<file path="src/rtl/sprite_plotter_pkg.sv">
// Shared constants and types for the sprite plotter:
// screen geometry, sprite sizes, colours and FSM states.
package sprite_plotter_pkg;

  localparam int SCREEN_W_DEF = 160;
  localparam int SCREEN_H_DEF = 120;

  localparam logic [7:0] BIRD_X  = 8'd40;
  localparam logic [3:0] BIRD_SZ = 4'd4;
  localparam logic [3:0] WALL_W  = 4'd8;
  localparam logic [6:0] GAP_H   = 7'd32;

  localparam logic [2:0] COL_BIRD = 3'b110;
  localparam logic [2:0] COL_WALL = 3'b010;
  localparam logic [2:0] COL_BG   = 3'b000;

  localparam logic OBJ_WALL = 1'b0;
  localparam logic OBJ_BIRD = 1'b1;

  typedef enum logic [1:0] {
    IDLE,
    SCAN,
    DONE
  } state_t;

endpackage

</file>
<file path="src/rtl/sprite_plotter_scanner.sv">
// Row-major offset generator for a w x h rectangle.
// nxt_dx/nxt_dy expose the following offset one cycle early.
module rect_scanner (
  input  logic       clk,
  input  logic       resetn,
  input  logic       clear,
  input  logic       step,
  input  logic [3:0] w,
  input  logic [6:0] h,
  output logic [3:0] dx,
  output logic [6:0] dy,
  output logic [3:0] nxt_dx,
  output logic [6:0] nxt_dy,
  output logic       last
);

  logic col_end;

  assign col_end = (dx == w - 4'd1);
  assign last    = col_end && (dy == h - 7'd1);

  always_comb begin
    nxt_dx = dx + 4'd1;
    nxt_dy = dy;
    if (col_end) begin
      nxt_dx = 4'd0;
      nxt_dy = dy + 7'd1;
    end
  end

  always_ff @(posedge clk) begin
    if (!resetn || clear) begin
      dx <= 4'd0;
      dy <= 7'd0;
    end else if (step) begin
      dx <= nxt_dx;
      dy <= nxt_dy;
    end
  end

endmodule

</file>
<file path="src/rtl/sprite_plotter.sv">
// Scans a bird or wall rectangle into VGA pixel writes,
// one pixel per cycle, with clipping and gap clearing.
module sprite_plotter
  import sprite_plotter_pkg::*;
#(
  parameter int SCREEN_W = SCREEN_W_DEF,
  parameter int SCREEN_H = SCREEN_H_DEF
) (
  input  logic       clk,
  input  logic       resetn,
  input  logic       start,
  input  logic       obj_sel,
  input  logic       erase,
  input  logic [6:0] bird_y,
  input  logic [7:0] wall_x,
  input  logic [6:0] gap_y,
  output logic [7:0] x,
  output logic [6:0] y,
  output logic [2:0] colour,
  output logic       plot,
  output logic       busy,
  output logic       done
);

  state_t state_q, state_d;

  logic       obj_q, erase_q;
  logic [6:0] by_q, gy_q;
  logic [7:0] wx_q;

  logic [3:0] dx, nxt_dx, w;
  logic [6:0] dy, nxt_dy, h;
  logic       last, accept, load;

  logic       s_obj, s_erase;
  logic [6:0] s_by, s_gy;
  logic [7:0] s_wx;
  logic [3:0] o_dx;
  logic [6:0] o_dy;
  logic [8:0] px, gap_hi;
  logic [7:0] py;
  logic [2:0] col;
  logic       on_scr, in_gap;

  assign w = (obj_q == OBJ_BIRD) ? BIRD_SZ : WALL_W;
  assign h = (obj_q == OBJ_BIRD) ? 7'(BIRD_SZ) : 7'(SCREEN_H);

  rect_scanner u_scan (
    .clk    (clk),
    .resetn (resetn),
    .clear  (state_q != SCAN),
    .step   (state_q == SCAN && !last),
    .w      (w),
    .h      (h),
    .dx     (dx),
    .dy     (dy),
    .nxt_dx (nxt_dx),
    .nxt_dy (nxt_dy),
    .last   (last)
  );

  always_comb begin
    state_d = state_q;
    unique case (state_q)
      IDLE:    if (start) state_d = SCAN;
      SCAN:    if (last) state_d = DONE;
      DONE:    state_d = IDLE;
      default: state_d = IDLE;
    endcase
  end

  always_ff @(posedge clk) begin
    if (!resetn) state_q <= IDLE;
    else         state_q <= state_d;
  end

  assign accept = (state_q == IDLE) && start;
  assign load   = accept || (state_q == SCAN && !last);

  // Pixel 0 is built from the live inputs on the accepting edge,
  // later pixels from the latched copy and the next offset.
  always_comb begin
    s_obj   = obj_q;
    s_erase = erase_q;
    s_by    = by_q;
    s_wx    = wx_q;
    s_gy    = gy_q;
    o_dx    = nxt_dx;
    o_dy    = nxt_dy;
    if (state_q == IDLE) begin
      s_obj   = obj_sel;
      s_erase = erase;
      s_by    = bird_y;
      s_wx    = wall_x;
      s_gy    = gap_y;
      o_dx    = 4'd0;
      o_dy    = 7'd0;
    end
  end

  always_comb begin
    px = (s_obj == OBJ_BIRD) ? {1'b0, BIRD_X} : {1'b0, s_wx};
    py = (s_obj == OBJ_BIRD) ? {1'b0, s_by} : 8'd0;
    px = px + 9'(o_dx);
    py = py + 8'(o_dy);
    on_scr = (px < 9'(SCREEN_W)) && (py < 8'(SCREEN_H));
    gap_hi = 9'(s_gy) + 9'(GAP_H);
    in_gap = (py >= {1'b0, s_gy}) && ({1'b0, py} < gap_hi);
    col = COL_WALL;
    if (s_erase)               col = COL_BG;
    else if (s_obj == OBJ_BIRD) col = COL_BIRD;
    else if (in_gap)           col = COL_BG;
  end

  always_ff @(posedge clk) begin
    if (!resetn) begin
      x       <= 8'd0;
      y       <= 7'd0;
      colour  <= 3'd0;
      plot    <= 1'b0;
      obj_q   <= 1'b0;
      erase_q <= 1'b0;
      by_q    <= 7'd0;
      wx_q    <= 8'd0;
      gy_q    <= 7'd0;
    end else begin
      plot <= 1'b0;
      if (load) begin
        x      <= px[7:0];
        y      <= py[6:0];
        colour <= col;
        plot   <= on_scr;
      end
      if (accept) begin
        obj_q   <= obj_sel;
        erase_q <= erase;
        by_q    <= bird_y;
        wx_q    <= wall_x;
        gy_q    <= gap_y;
      end
    end
  end

  assign busy = (state_q == SCAN);
  assign done = (state_q == DONE);

endmodule

</file>
<file path="config.mk">
export PLATFORM = asap7
export DESIGN_NAME = sprite_plotter
export DESIGN_NICKNAME = d
export VERILOG_FILES = /design/src/rtl/sprite_plotter_pkg.sv /design/src/rtl/sprite_plotter_scanner.sv /design/src/rtl/sprite_plotter.sv
export SDC_FILE = /design/constraint.sdc
export NUM_CORES = 1
export LEC_CHECK = 0
export BUFFER_PORTS_ARGS = -buffer_cell BUFx2_ASAP7_75t_R
export CAP_MARGIN = 25
export CORE_UTILIZATION = 50
export CORNER = BC
export CTS_CLUSTER_DIAMETER = 15
export DETAILED_ROUTE_END_ITERATION = 12
export PLACE_DENSITY_LB_ADDON = 0.05
export SLEW_MARGIN = 20
export SYNTH_ARGS = -nofsm -noshare
export SYNTH_HDL_FRONTEND = slang
export SYNTH_HIERARCHICAL = 1
export SYNTH_MINIMUM_KEEP_SIZE = 0
export SYNTH_SLANG_ARGS = --single-unit
</file>
<file path="constraint.sdc">
# times in ps, capacitances in fF
create_clock -name clk -period 465 [get_ports clk]
set_input_delay 46.5 -clock clk [delete_from_list [all_inputs] [get_ports clk]]
set_output_delay 46.5 -clock clk [all_outputs]
set_load 2 [all_outputs]
</file>
==> run_results.csv, run 1 <==
group,metric,value,unit
status,status,"completed",
synth,synth_comb_area_leader,"simple AND/OR/NAND/NOR gates",
routing,drcViolationCount,0,
finish,final_cells,631,
finish,final_area,67.4,µm²
run,maxCapViolations,0,
floorplan,io_pins,48,
placement,placedCellCount,621,
synth,synth-compound-area-share,27.6,%
power,powerDensity,6740,nW/µm²
synth,ys_types,44,
grt,grt_usage,9.23,%
routing,drt_pre_antenna_iters,3,
floorplan,fp.dieH,13.1,µm
worst_hold_path,worstHoldPathType,"in -> reg",
routing,routed_via_density,7.20,
clock_network,cts-root-buf,"BUFx4",
sta,worst_slew_pin_slew,130,ps
synth,ys.flop_type,"DFFHQNx1",
worst_setup_path,path_cells,"INVx5 -> XNOR2x1 -> XNOR2x2 -> AOI211x1 -> XNOR2x2 -> AND2x4 -> FAx1 -> INVx1 -> OA21x2 -> OA211x2 -> OR3x2 -> OA21x2 -> OR3x1 -> XNOR2x1 -> XOR2x2 -> AO221x1 -> OR3x1 -> AO32x1",
sta,setup_viol,0,
floorplan,initial_core_util,51.3,%
clock_network,cts_resized,0,
worst_setup_path,cp.required,504,ps
synth,syn_area,61.1,µm²
worst_setup_path,cp_slowest_cell,"DFFHQNx2",
synth,postSynth.asyncResetShare,0,%
synth,synthAdderAreaFrac,2.20,%
grt,grt_max_degree,48,
placement,place_ws,9.53,ps
sta,rsz0062_at_grt,"false",
sta,slew_headroom,59.3,%
clock_network,htreeDepth,2,
finish,num_antenna_cells,0,
finish,nets,581,
sta,finClkSkew,3.41,ps
clock_network,cts_tree,"built",
clock_network,cts_hold_buf,0,
synth,yosys.area_share.simple,28.5,%
placement,gp_congestion,0.528,
placement,io_buffers,46,
worst_setup_path,endpoint_kind,"register",
worst_setup_path,path_max_fanout,8,
sta,finalWorstSetupSlack,14.6,ps
synth,synthCells,498,
clock_network,cts_sinks,55,
clock_network,cts.reportedPaths.clkPinSlew,26,ps
clock_network,numCtsBuffers,5,
routing,drt-initial-drc-count,91,
clock_network,clock_latency,47,ps
worst_setup_path,cp-start-kind,"register",
power,p_leak,0.0436,µW
floorplan,dieArea,170,µm²
grt,grt_pass1_vias,4288,
finish,final_layout_size_suffix_gt1_share,39.4,%
placement,place_area,66.0,µm²
synth,seq_area_frac_synth,26.3,%
clock_network,post-cts-setup-buffers,0,
routing,vias,4541,
placement,hpwl,908,µm
grt,grt_pass1_wl,2020,µm
synth,ys_ff_latch,55,
clock_network,clk_path_buf_depth,2,
grt,overflow,0,
sta,finalCriticalPeriod,450,ps
finish,syn_to_final_growth,10.4,%
floorplan,row_count,40,
floorplan,die_x,13.1,µm
sta,fmax,2.22,GHz
synth,ys.warnings.count,33,
routing,wire_per_inst,1.95,µm
worst_setup_path,path_class,"reg -> reg",
floorplan,core,119,µm²
worst_setup_path,critPathMaxStageDelay,55,ps
routing,detail-route-antenna-nets,0,
routing,totalWireLength,1230,µm
sta,hold_violations,0,
synth,syn_area_per_cell,0.123,µm²
worst_setup_path,cp_data_arrival_time,490,ps
power,peakVddDrop,3.64,mV
power,power,454,µW
sta,slew_violations,0,
synth,synth_xor_area_share,7.74,%
sta,post-route-period-util,96.9,%
Yosys cell counts, types with 5 or more instances:
cell | n | area, µm²
AND2x2 | 25 | 2.19
OA211x2 | 50 | 5.83
OA21x2 | 20 | 2.04
AND4x1 | 13 | 1.33
NAND2x1 | 57 | 4.99
AO221x1 | 7 | 1.02
AND3x1 | 19 | 1.66
OR3x1 | 20 | 1.75
XOR2x2 | 10 | 1.60
XNOR2x2 | 14 | 2.25
BUFx2 | 25 | 1.82
INVx1 | 48 | 2.10
NOR2x1 | 25 | 2.19
AOI211x1 | 5 | 0.875
OR2x2 | 8 | 0.700
AO21x1 | 30 | 2.62
AO31x2 | 9 | 2.10
AOI21x1 | 5 | 0.583
DFFHQNx1 | 55 | 16.0
critical path, delay by kind of cell, from the launching register on:
family	cells	cell delay, ps
and+or+nand+nor	4	82
buffers and inverters	2	25
adders and majority gates	1	21
DFF	1	55
AOI/OAI and AO/OA	6	116
xor gates and xnor gates	5	140
final cells by class:
type | instances | area [µm²]
tie cells | 20 | 0.875
well taps | 80 | 2.33
clock inverters | 3 | 0.744
clock buffers | 5 | 0.510
flip-flops and latches | 55 | 16.1
inverters | 49 | 2.20
multi-input cells | 363 | 40.4
repair buffers | 56 | 4.29
fillers | 673 | 51.6
power by group:
| group | switching, µW | total (µW) | internal [µW] |
|---|---|---|---|
| logic | 76.7 | 149 | 71.9 |
| registers | 10.0 | 205 | 195 |
| clock network | 68.7 | 101 | 32.4 |
metrics by stage:
stage / setup TNS (ps) / hold slack, ps / utilization, %
5_1_grt: 0 / 15.3 / 56.7
3_3_place_gp: 0 / 46.1 / 55.5
4_1_cts: 0 / 16.6 / 56.5
6_report: 0 / 17.5 / 56.7
2_1_floorplan: -29.2 / 46.5 / -
3_5_place_dp: 0 / 46.6 / 55.5
kinds of logic (layout without fill, tap and decap cells):
group	count (synthesis)	in the layout
adders and majority gates	8	8
DFF	55	55
xor gates and xnor gates	29	29
AOI/OAI and AO/OA	138	138
other	1	20
and+or+nand+nor	188	188
buffers and inverters	79	113
path summary, 6_finish.rpt:
check / cells after the start / from / to / slack (ps)
max: 18 / obj_q$_SDFFE_PN0P_ / colour[1]$_SDFFE_PN0P_ / 15
min: 2 / wall_x[6] / wx_q[6]$_SDFFE_PN0P_ / 18
max reg2reg: 18 / obj_q$_SDFFE_PN0P_ / colour[1]$_SDFFE_PN0P_ / 15
min reg2reg: 2 / colour[1]$_SDFFE_PN0P_ / colour[1]$_SDFFE_PN0P_ / 47
registers in the layout, summed over array words and instances, names as in the netlist:
signal	flops
by_q	7
colour	2
erase_q	1
gy_q	7
obj_q	1
plot	1
state_q	2
u_scan/dx	4
u_scan/dy	7
wx_q	8
x	8
y	7
placed cells by master, fill, tap and decap left out, types with 5 or more instances in the layout:
cell | synthesis | final
NAND2x1 | 57 | 57
DFFHQNx1 | 55 | 54
OA211x2 | 50 | 50
INVx1 | 48 | 48
BUFx2 | 25 | 46
AO21x1 | 30 | 30
NOR2x1 | 25 | 25
AND2x2 | 25 | 24
OA21x2 | 20 | 20
OR3x1 | 20 | 20
TIELOx1 | 1 | 20
AND3x1 | 19 | 19
XNOR2x2 | 14 | 14
AND4x1 | 13 | 13
XOR2x2 | 10 | 10
AO31x2 | 9 | 9
BUFx3 | 1 | 9
OR2x2 | 8 | 8
AO221x1 | 7 | 7
AOI211x1 | 5 | 5
AOI21x1 | 5 | 5
BUFx4 | 0 | 5
layer usage:
layer  global-route usage [%]  vias up  routed length [µm]
M3                       19.7      184                 633
M1                          -     1814                   -
M4                       2.24       35                  83
M7                          0        -                   0
M6                          0        0                   0
M5                       1.99        0                  25
M2                       20.7     2508                 490
Power figures use the tool's default switching activity.
==> run 2: changes to the inputs <==
- SYNTH_HIERARCHICAL: 1 -> not set
- SYNTH_MINIMUM_KEEP_SIZE: 0 -> not set
==> run_results.csv, run 2 <==
group,metric,value,unit
worst_setup_path,path_delay_family,"simple AND/OR/NAND/NOR gates",
clock_network,clk_path_buf_depth,2,
clock_network,cts_hold_buf,0,
clock_network,numCtsBuffers,5,
worst_setup_path,crit_buf_inv,4,
sta,post-route-period-util,82.8,%
worst_setup_path,path_class,"reg -> reg",
floorplan,fp.dieH,12.3,µm
routing,drt_pre_antenna_iters,4,
sta,rsz0062_at_grt,"false",
sta,finClkSkew,4.56,ps
floorplan,core,102,µm²
synth,synthCells,420,
placement,io_buffers,46,
grt,overflow,0,
floorplan,die_x,12.3,µm
synth,ys_ff_latch,55,
sta,fmax,2.60,GHz
clock_network,clock_latency,46,ps
floorplan,dieArea,151,µm²
worst_hold_path,min_from,"wall_x[7]",
floorplan,io_pins,48,
finish,reg.largest.list,"wx_q (8), x (8)",
run,maxCapViolations,0,
clock_network,cts_resized,0,
worst_setup_path,r2r_slack,80,ps
routing,vias,3811,
worst_setup_path,crit_path_end,"x[7]$_SDFFE_PN0P_",
worst_setup_path,path_cells,"AND2x2 -> AND2x2 -> AO21x1 -> BUFx3 -> OA211x2 -> FAx1 -> INVx1 -> FAx1 -> INVx1 -> FAx1 -> INVx1 -> AND2x2 -> NAND2x1 -> OR2x2 -> AND3x1 -> OR3x1 -> OA211x2",
sta,finalWorstSetupSlack,80.0,ps
worst_setup_path,cp-start-kind,"register",
routing,drcViolationCount,0,
status,status,"completed",
grt,grt_usage,8.57,%
synth,ys.flop_type,"DFFHQNx1",
worst_hold_path,worstHoldPathType,"in -> reg",
synth,synth_area_leaders,"DFFHQNx1, OA211x2, NAND2x1",
worst_setup_path,r2r-end,"x[7]$_SDFFE_PN0P_",
finish,syn_to_final_growth,8.38,%
synth,ys_types,40,
sta,finalSetupTns,0,ps
finish,final_layout_size_suffix_gt1_share,44.4,%
routing,drt-initial-drc-count,62,
worst_setup_path,endpoint_kind,"register",
sta,setup_viol,0,
floorplan,initial_core_util,51.8,%
grt,grt_max_degree,44,
worst_setup_path,path_max_fanout,11,
synth,postSynth.asyncResetShare,0,%
grt,grt_pass1_wl,1660,µm
finish,final_area,57.5,µm²
sta,slew_violations,0,
synth,syn-num-nets,451,
routing,wire_per_inst,1.98,µm
floorplan,row_count,37,
synth,yosysMostFrequentCell,"NAND2x1",
sta,hold_violations,0,
finish,final_common_cell,"NAND2x1",
clock_network,cts-root-buf,"BUFx2",
routing,detail-route-antenna-nets,0,
worst_setup_path,cp.required,501,ps
synth,synth_top_cell_area_share,30.2,%
worst_setup_path,r2r-start,"state_q[0]$_SDFFE_PN0P_",
placement,hpwl,782,µm
worst_setup_path,cp_slowest_cell,"DFFHQNx1",
worst_setup_path,critPathMaxStageDelay,65,ps
clock_network,cts.reportedPaths.clkPinSlew,38,ps
power,p_leak,0.0372,µW
routing,routed_via_density,7.27,
finish,final_cell_mix,"NAND2x1, DFFHQNx1, BUFx2, OA211x2, INVx1",
worst_setup_path,r2r_cells,17,
synth,syn_area_per_cell,0.126,µm²
worst_setup_path,cp_data_arrival_time,421,ps
synth,ys.warnings.count,1,
finish,final_util,56.1,%
placement,place_ws,82.1,ps
finish,num_antenna_cells,0,
clock_network,cts_sinks,55,
synth,ys_top_cells_by_count,"NAND2x1, DFFHQNx1, OA211x2, INVx1, AND2x2",
sta,finalCriticalPeriod,385,ps
power,powerDensity,8200,nW/µm²
clock_network,post-cts-setup-buffers,0,
grt,grt_pass1_vias,3433,
finish,nets,480,
placement,gp_congestion,0.560,
clock_network,htreeDepth,2,
worst_setup_path,path_depth,17,
synth,syn_area,53.1,µm²
sta,slew_headroom,58.8,%
synth,yosys.area.top_type,"DFFHQNx1",
worst_setup_path,crit_path_start,"state_q[0]$_SDFFE_PN0P_",
synth,seq_area_frac_synth,30.2,%
power,peakVddDrop,3.13,mV
placement,place_area,56.4,µm²
routing,totalWireLength,1040,µm
clock_network,cts_tree,"built",
sta,worst_slew_pin_slew,132,ps
[run 2: power breakdown]
| part | switching [µW] | internal [µW] |
|---|---|---|
| registers | 12.3 | 197 |
| clock network | 61.1 | 61.0 |
| logic | 69.9 | 70.6 |
| total | 143 | 329 |
[run 2: logic make-up (layout without fill, tap and decap cells)]
group	count (synthesis)	in the layout	synth area share, %
XOR/XNOR	24	24	7.33
adder cells (fa/ha/maj)	12	12	3.51
other	1	1	0.0824
flip-flops	55	55	30.2
buffers and inverters	68	98	8.21
AO/OA/AOI/OAI	115	115	25.9
AND/OR/NAND/NOR	145	145	24.8
[run 2: area by class of cell]
cell class / instances / area [µm²]
Fill cell: 557 / 45.0
Multi-Input combinational cell: 296 / 32.7
Sequential cell: 55 / 16.0
Timing Repair Buffer: 52 / 3.88
Tap cell: 74 / 2.16
Inverter: 38 / 1.66
Clock buffer: 8 / 1.11
Tie cell: 1 / 0.0437
[run 2: worst reg2reg max path, stage delays in order (launching register included)]
cell,delay [ps]
DFFHQNx1,65
AND2x2,29
AND2x2,19
AO21x1,17
BUFx3,21
OA211x2,33
FAx1,18
INVx1,13
FAx1,18
INVx1,12
FAx1,23
INVx1,9
AND2x2,19
NAND2x1,13
OR2x2,19
AND3x1,17
OR3x1,11
OA211x2,19
[run 2: worst min path at each step]
stage	endpoint	cells after the start	slack, ps
final	wx_q[7]$_SDFFE_PN0P_	2	18
after global routing	wx_q[4]$_SDFFE_PN0P_	2	14
after CTS	gy_q[1]$_SDFFE_PN0P_	2	17
after detailed placement	colour[2]$_SDFFE_PN0P_	2	48
after global placement	colour[2]$_SDFFE_PN0P_	2	47
after floorplan	colour[2]$_SDFFE_PN0P_	2	46
[run 2: per-stage QoR]
step / hold slack [ps] / total power, µW / std cells
after floorplan: 45.9 / 335 / 420
after global placement: 47.3 / 356 / 516
after detailed placement: 47.5 / 356 / 516
after CTS: 16.9 / 474 / 524
after global routing: 14.3 / 485 / 524
final: 18.3 / 472 / 524
[run 2: metal layers]
layer | vias up | global-route usage [%] | wire, µm | part of all wire [%]
M3 | 201 | 16.0 | 469 | 45
M6 | 0 | 0 | 0 | 0
M5 | 0 | 1.98 | 23 | 2.2
M7 | - | 0 | 0 | 0
M2 | 2102 | 21.2 | 455 | 44
M1 | 1485 | - | - | -
M4 | 23 | 2.82 | 92 | 8.8
==> run 3: changes to the inputs <==
- ABC_AREA: not set -> 1
- clock period: 465 -> 400 ps (I/O delays scaled with it)
==> run_results.csv, run 3 <==
group,metric,value,unit
sta,setup_viol,0,
placement,gp_congestion,0.537,
routing,drt-initial-drc-count,47,
routing,totalWireLength,1200,µm
routing,drt_pre_antenna_iters,3,
floorplan,row_count,40,
synth,yosys.area.top_type,"DFFHQNx1",
synth,syn_area_per_cell,0.118,µm²
synth,synth_area_leaders,"DFFHQNx1, AOI21x1, NAND2x1",
grt,overflow,0,
worst_setup_path,path_max_fanout,12,
floorplan,die_x,13.0,µm
clock_network,cts_tree,"built",
routing,drcViolationCount,0,
grt,m2_usage,19.8,%
sta,finalCriticalPeriod,378,ps
floorplan,dieArea,168,µm²
clock_network,cts-root-buf,"BUFx4",
synth,synth_top_cell_area_share,26.7,%
floorplan,initial_core_util,51.0,%
synth,ys.flop_type,"DFFHQNx1",
sta,hold_violations,0,
synth,seq_area_frac_synth,26.7,%
synth,postSynth.asyncResetShare,0,%
finish,final_util,55.8,%
synth,yosysMostFrequentCell,"INVx1",
synth,syn-num-nets,541,
floorplan,io_pins,48,
grt,grt_pass1_vias,4124,
finish,multi_input_area,38.6,µm²
finish,seq_area,16.0,µm²
grt,grt_usage,9.06,%
routing,vias,4287,
sta,post-route-period-util,94.5,%
routing,wire_per_inst,1.90,µm
sta,slew_headroom,63.3,%
finish,nets,582,
sta,finalSetupTns,0,ps
worst_setup_path,cp-start-kind,"register",
synth,synthCells,510,
clock_network,numCtsBuffers,5,
clock_network,clk_path_buf_depth,2,
worst_setup_path,cp.required,438,ps
synth,syn_area,60.1,µm²
worst_setup_path,cp_data_arrival_time,416,ps
finish,final_cell_mix,"INVx1, NAND2x1, DFFHQNx1, AOI21x1",
clock_network,clock_latency,45,ps
synth,ys.warnings.count,1,
status,status,"completed",
synth,ys_types,38,
synth,ys_ff_latch,55,
grt,busiest_layer,"M2",
placement,hpwl,961,µm
worst_setup_path,endpoint_kind,"register",
finish,num_antenna_cells,0,
synth,ys_top_cells_by_count,"INVx1, NAND2x1, DFFHQNx1, AOI21x1, OA21x2",
power,p_leak,0.0403,µW
routing,routed_via_density,6.80,
finish,fillCellCount,668,
finish,syn_to_final_growth,9.29,%
power,powerDensity,8620,nW/µm²
grt,grt_max_degree,38,
grt,grt_use_m3,19.5,%
clock_network,cts_sinks,55,
clock_network,cts_hold_buf,0,
routing,detail-route-antenna-nets,0,
worst_setup_path,path_class,"reg -> reg",
sta,rsz0062_at_grt,"false",
finish,final_common_cell,"INVx1",
sta,worst_slew_pin_slew,117,ps
clock_network,cts.reportedPaths.clkPinSlew,22,ps
sta,slew_violations,0,
sta,fmax,2.65,GHz
run,maxCapViolations,0,
floorplan,core,118,µm²
grt,use_m4,2.63,%
synth,synth_xor_area_share,4.80,%
synth,synth_comb_area_leader,"compound AO/OA/AOI/OAI gates",
worst_hold_path,worstHoldPathType,"in -> reg",
floorplan,fp.dieH,13.0,µm
grt,grt_pass1_wl,1950,µm
synth,synth-compound-area-share,30.5,%
power,peakVddDrop,4.72,mV
placement,io_buffers,46,
synth,yosys.area_share.simple,27.6,%
finish,final_layout_size_suffix_gt1_share,30.5,%
synth,synthAdderAreaFrac,1.36,%
clock_network,htreeDepth,2,
sta,finClkSkew,2.82,ps
finish,reg.largest.list,"wx_q (8), x (8)",
==> run 3: changes by cell type after synthesis, sizes merged, moves of 11 or more <==
cell,before,now
OA211,45,10
XNOR2,16,3
NOR2,17,43
AO21,18,32
OAI21,7,31
NAND3,0,12
INV,38,76
OR3,12,1
AOI21,8,48
OA21,21,46
==> run 3: worst paths after layout <==
path	start	end	slack [ps]	cells past startpoint
worst min register to register	x[1]$_SDFFE_PN0P_	x[1]$_SDFFE_PN0P_	46	2
worst min-delay path	gap_y[3]	gy_q[3]$_SDFFE_PN0P_	6	3
worst max-delay path	state_q[0]$_SDFFE_PN0P_	plot$_SDFF_PN0_	22	19
worst max register to register	state_q[0]$_SDFFE_PN0P_	plot$_SDFF_PN0_	22	19
==> run 3: repair_timing <==
action | CTS | global route
resized for setup | 0 | 0
setup endpoints to repair | 0 | 1
endpoints found under the hold margin | 0 | 0
setup buffers | 0 | 1
==> run 3: power breakdown <==
group | internal, µW | switching (µW) | leakage [µW]
Sequential | 229 | 11.7 | 0.00889
Clock | 63.5 | 65.6 | 0.000837
Combinational | 84.0 | 113 | 0.0306
Total | 376 | 190 | 0.0403
==> run 3: routing by layer <==
metal | wire length, µm | up-vias
M1 | - | 1736
M2 | 473 | 2352
M3 | 624 | 164
M4 | 71 | 35
M5 | 27 | 0
M6 | 0 | 0
M7 | 0 | -
==> run 3: cells by family (layout without fill, tap and decap cells) <==
group | count (synthesis) | in the layout
DFF | 55 | 55
buffers and inverters | 97 | 137
and+or+nand+nor | 165 | 165
adders and majority gates | 4 | 4
xor gates and xnor gates | 18 | 18
AOI/OAI and AO/OA | 170 | 170
other | 1 | 1
==> run 3: cell type report <==
type	instances	area share, %
Timing Repair Buffer	55	6.39
Inverter	76	5.39
Clock buffer	6	1.44
Sequential cell	55	24.4
Multi-Input combinational cell	357	58.7
Tie cell	1	0.0666
Tap cell	80	3.55
==> run 3: through the flow <==
step	total power, µW	cells	setup slack [ps]	cell area [µm²]	hold slack, ps
2_1_floorplan	416	510	3.12	60.1	43.1
3_3_place_gp	444	623	25.7	64.7	45.3
3_5_place_dp	445	623	19.5	64.7	45.6
4_1_cts	569	629	13.5	65.6	5.25
5_1_grt	584	630	1.53	65.7	6.09
6_report	566	630	22.0	65.7	6.03
==> run 3: worst max-delay path: stages (launching register included) <==
cell and delay, ps:
DFFHQNx1 42, AND2x4 26, NAND2x1 16, OAI21x1 31, OAI21x1 12, INVx1 11
AND3x1 17, FAx1 17, INVx1 13, FAx1 17, INVx1 12, FAx1 22
NOR2x1 22, NAND2x1 17, NOR2x1 14, XNOR2x2 21, INVx1 6, AO21x1 11
AND3x1 20, AND3x1 18
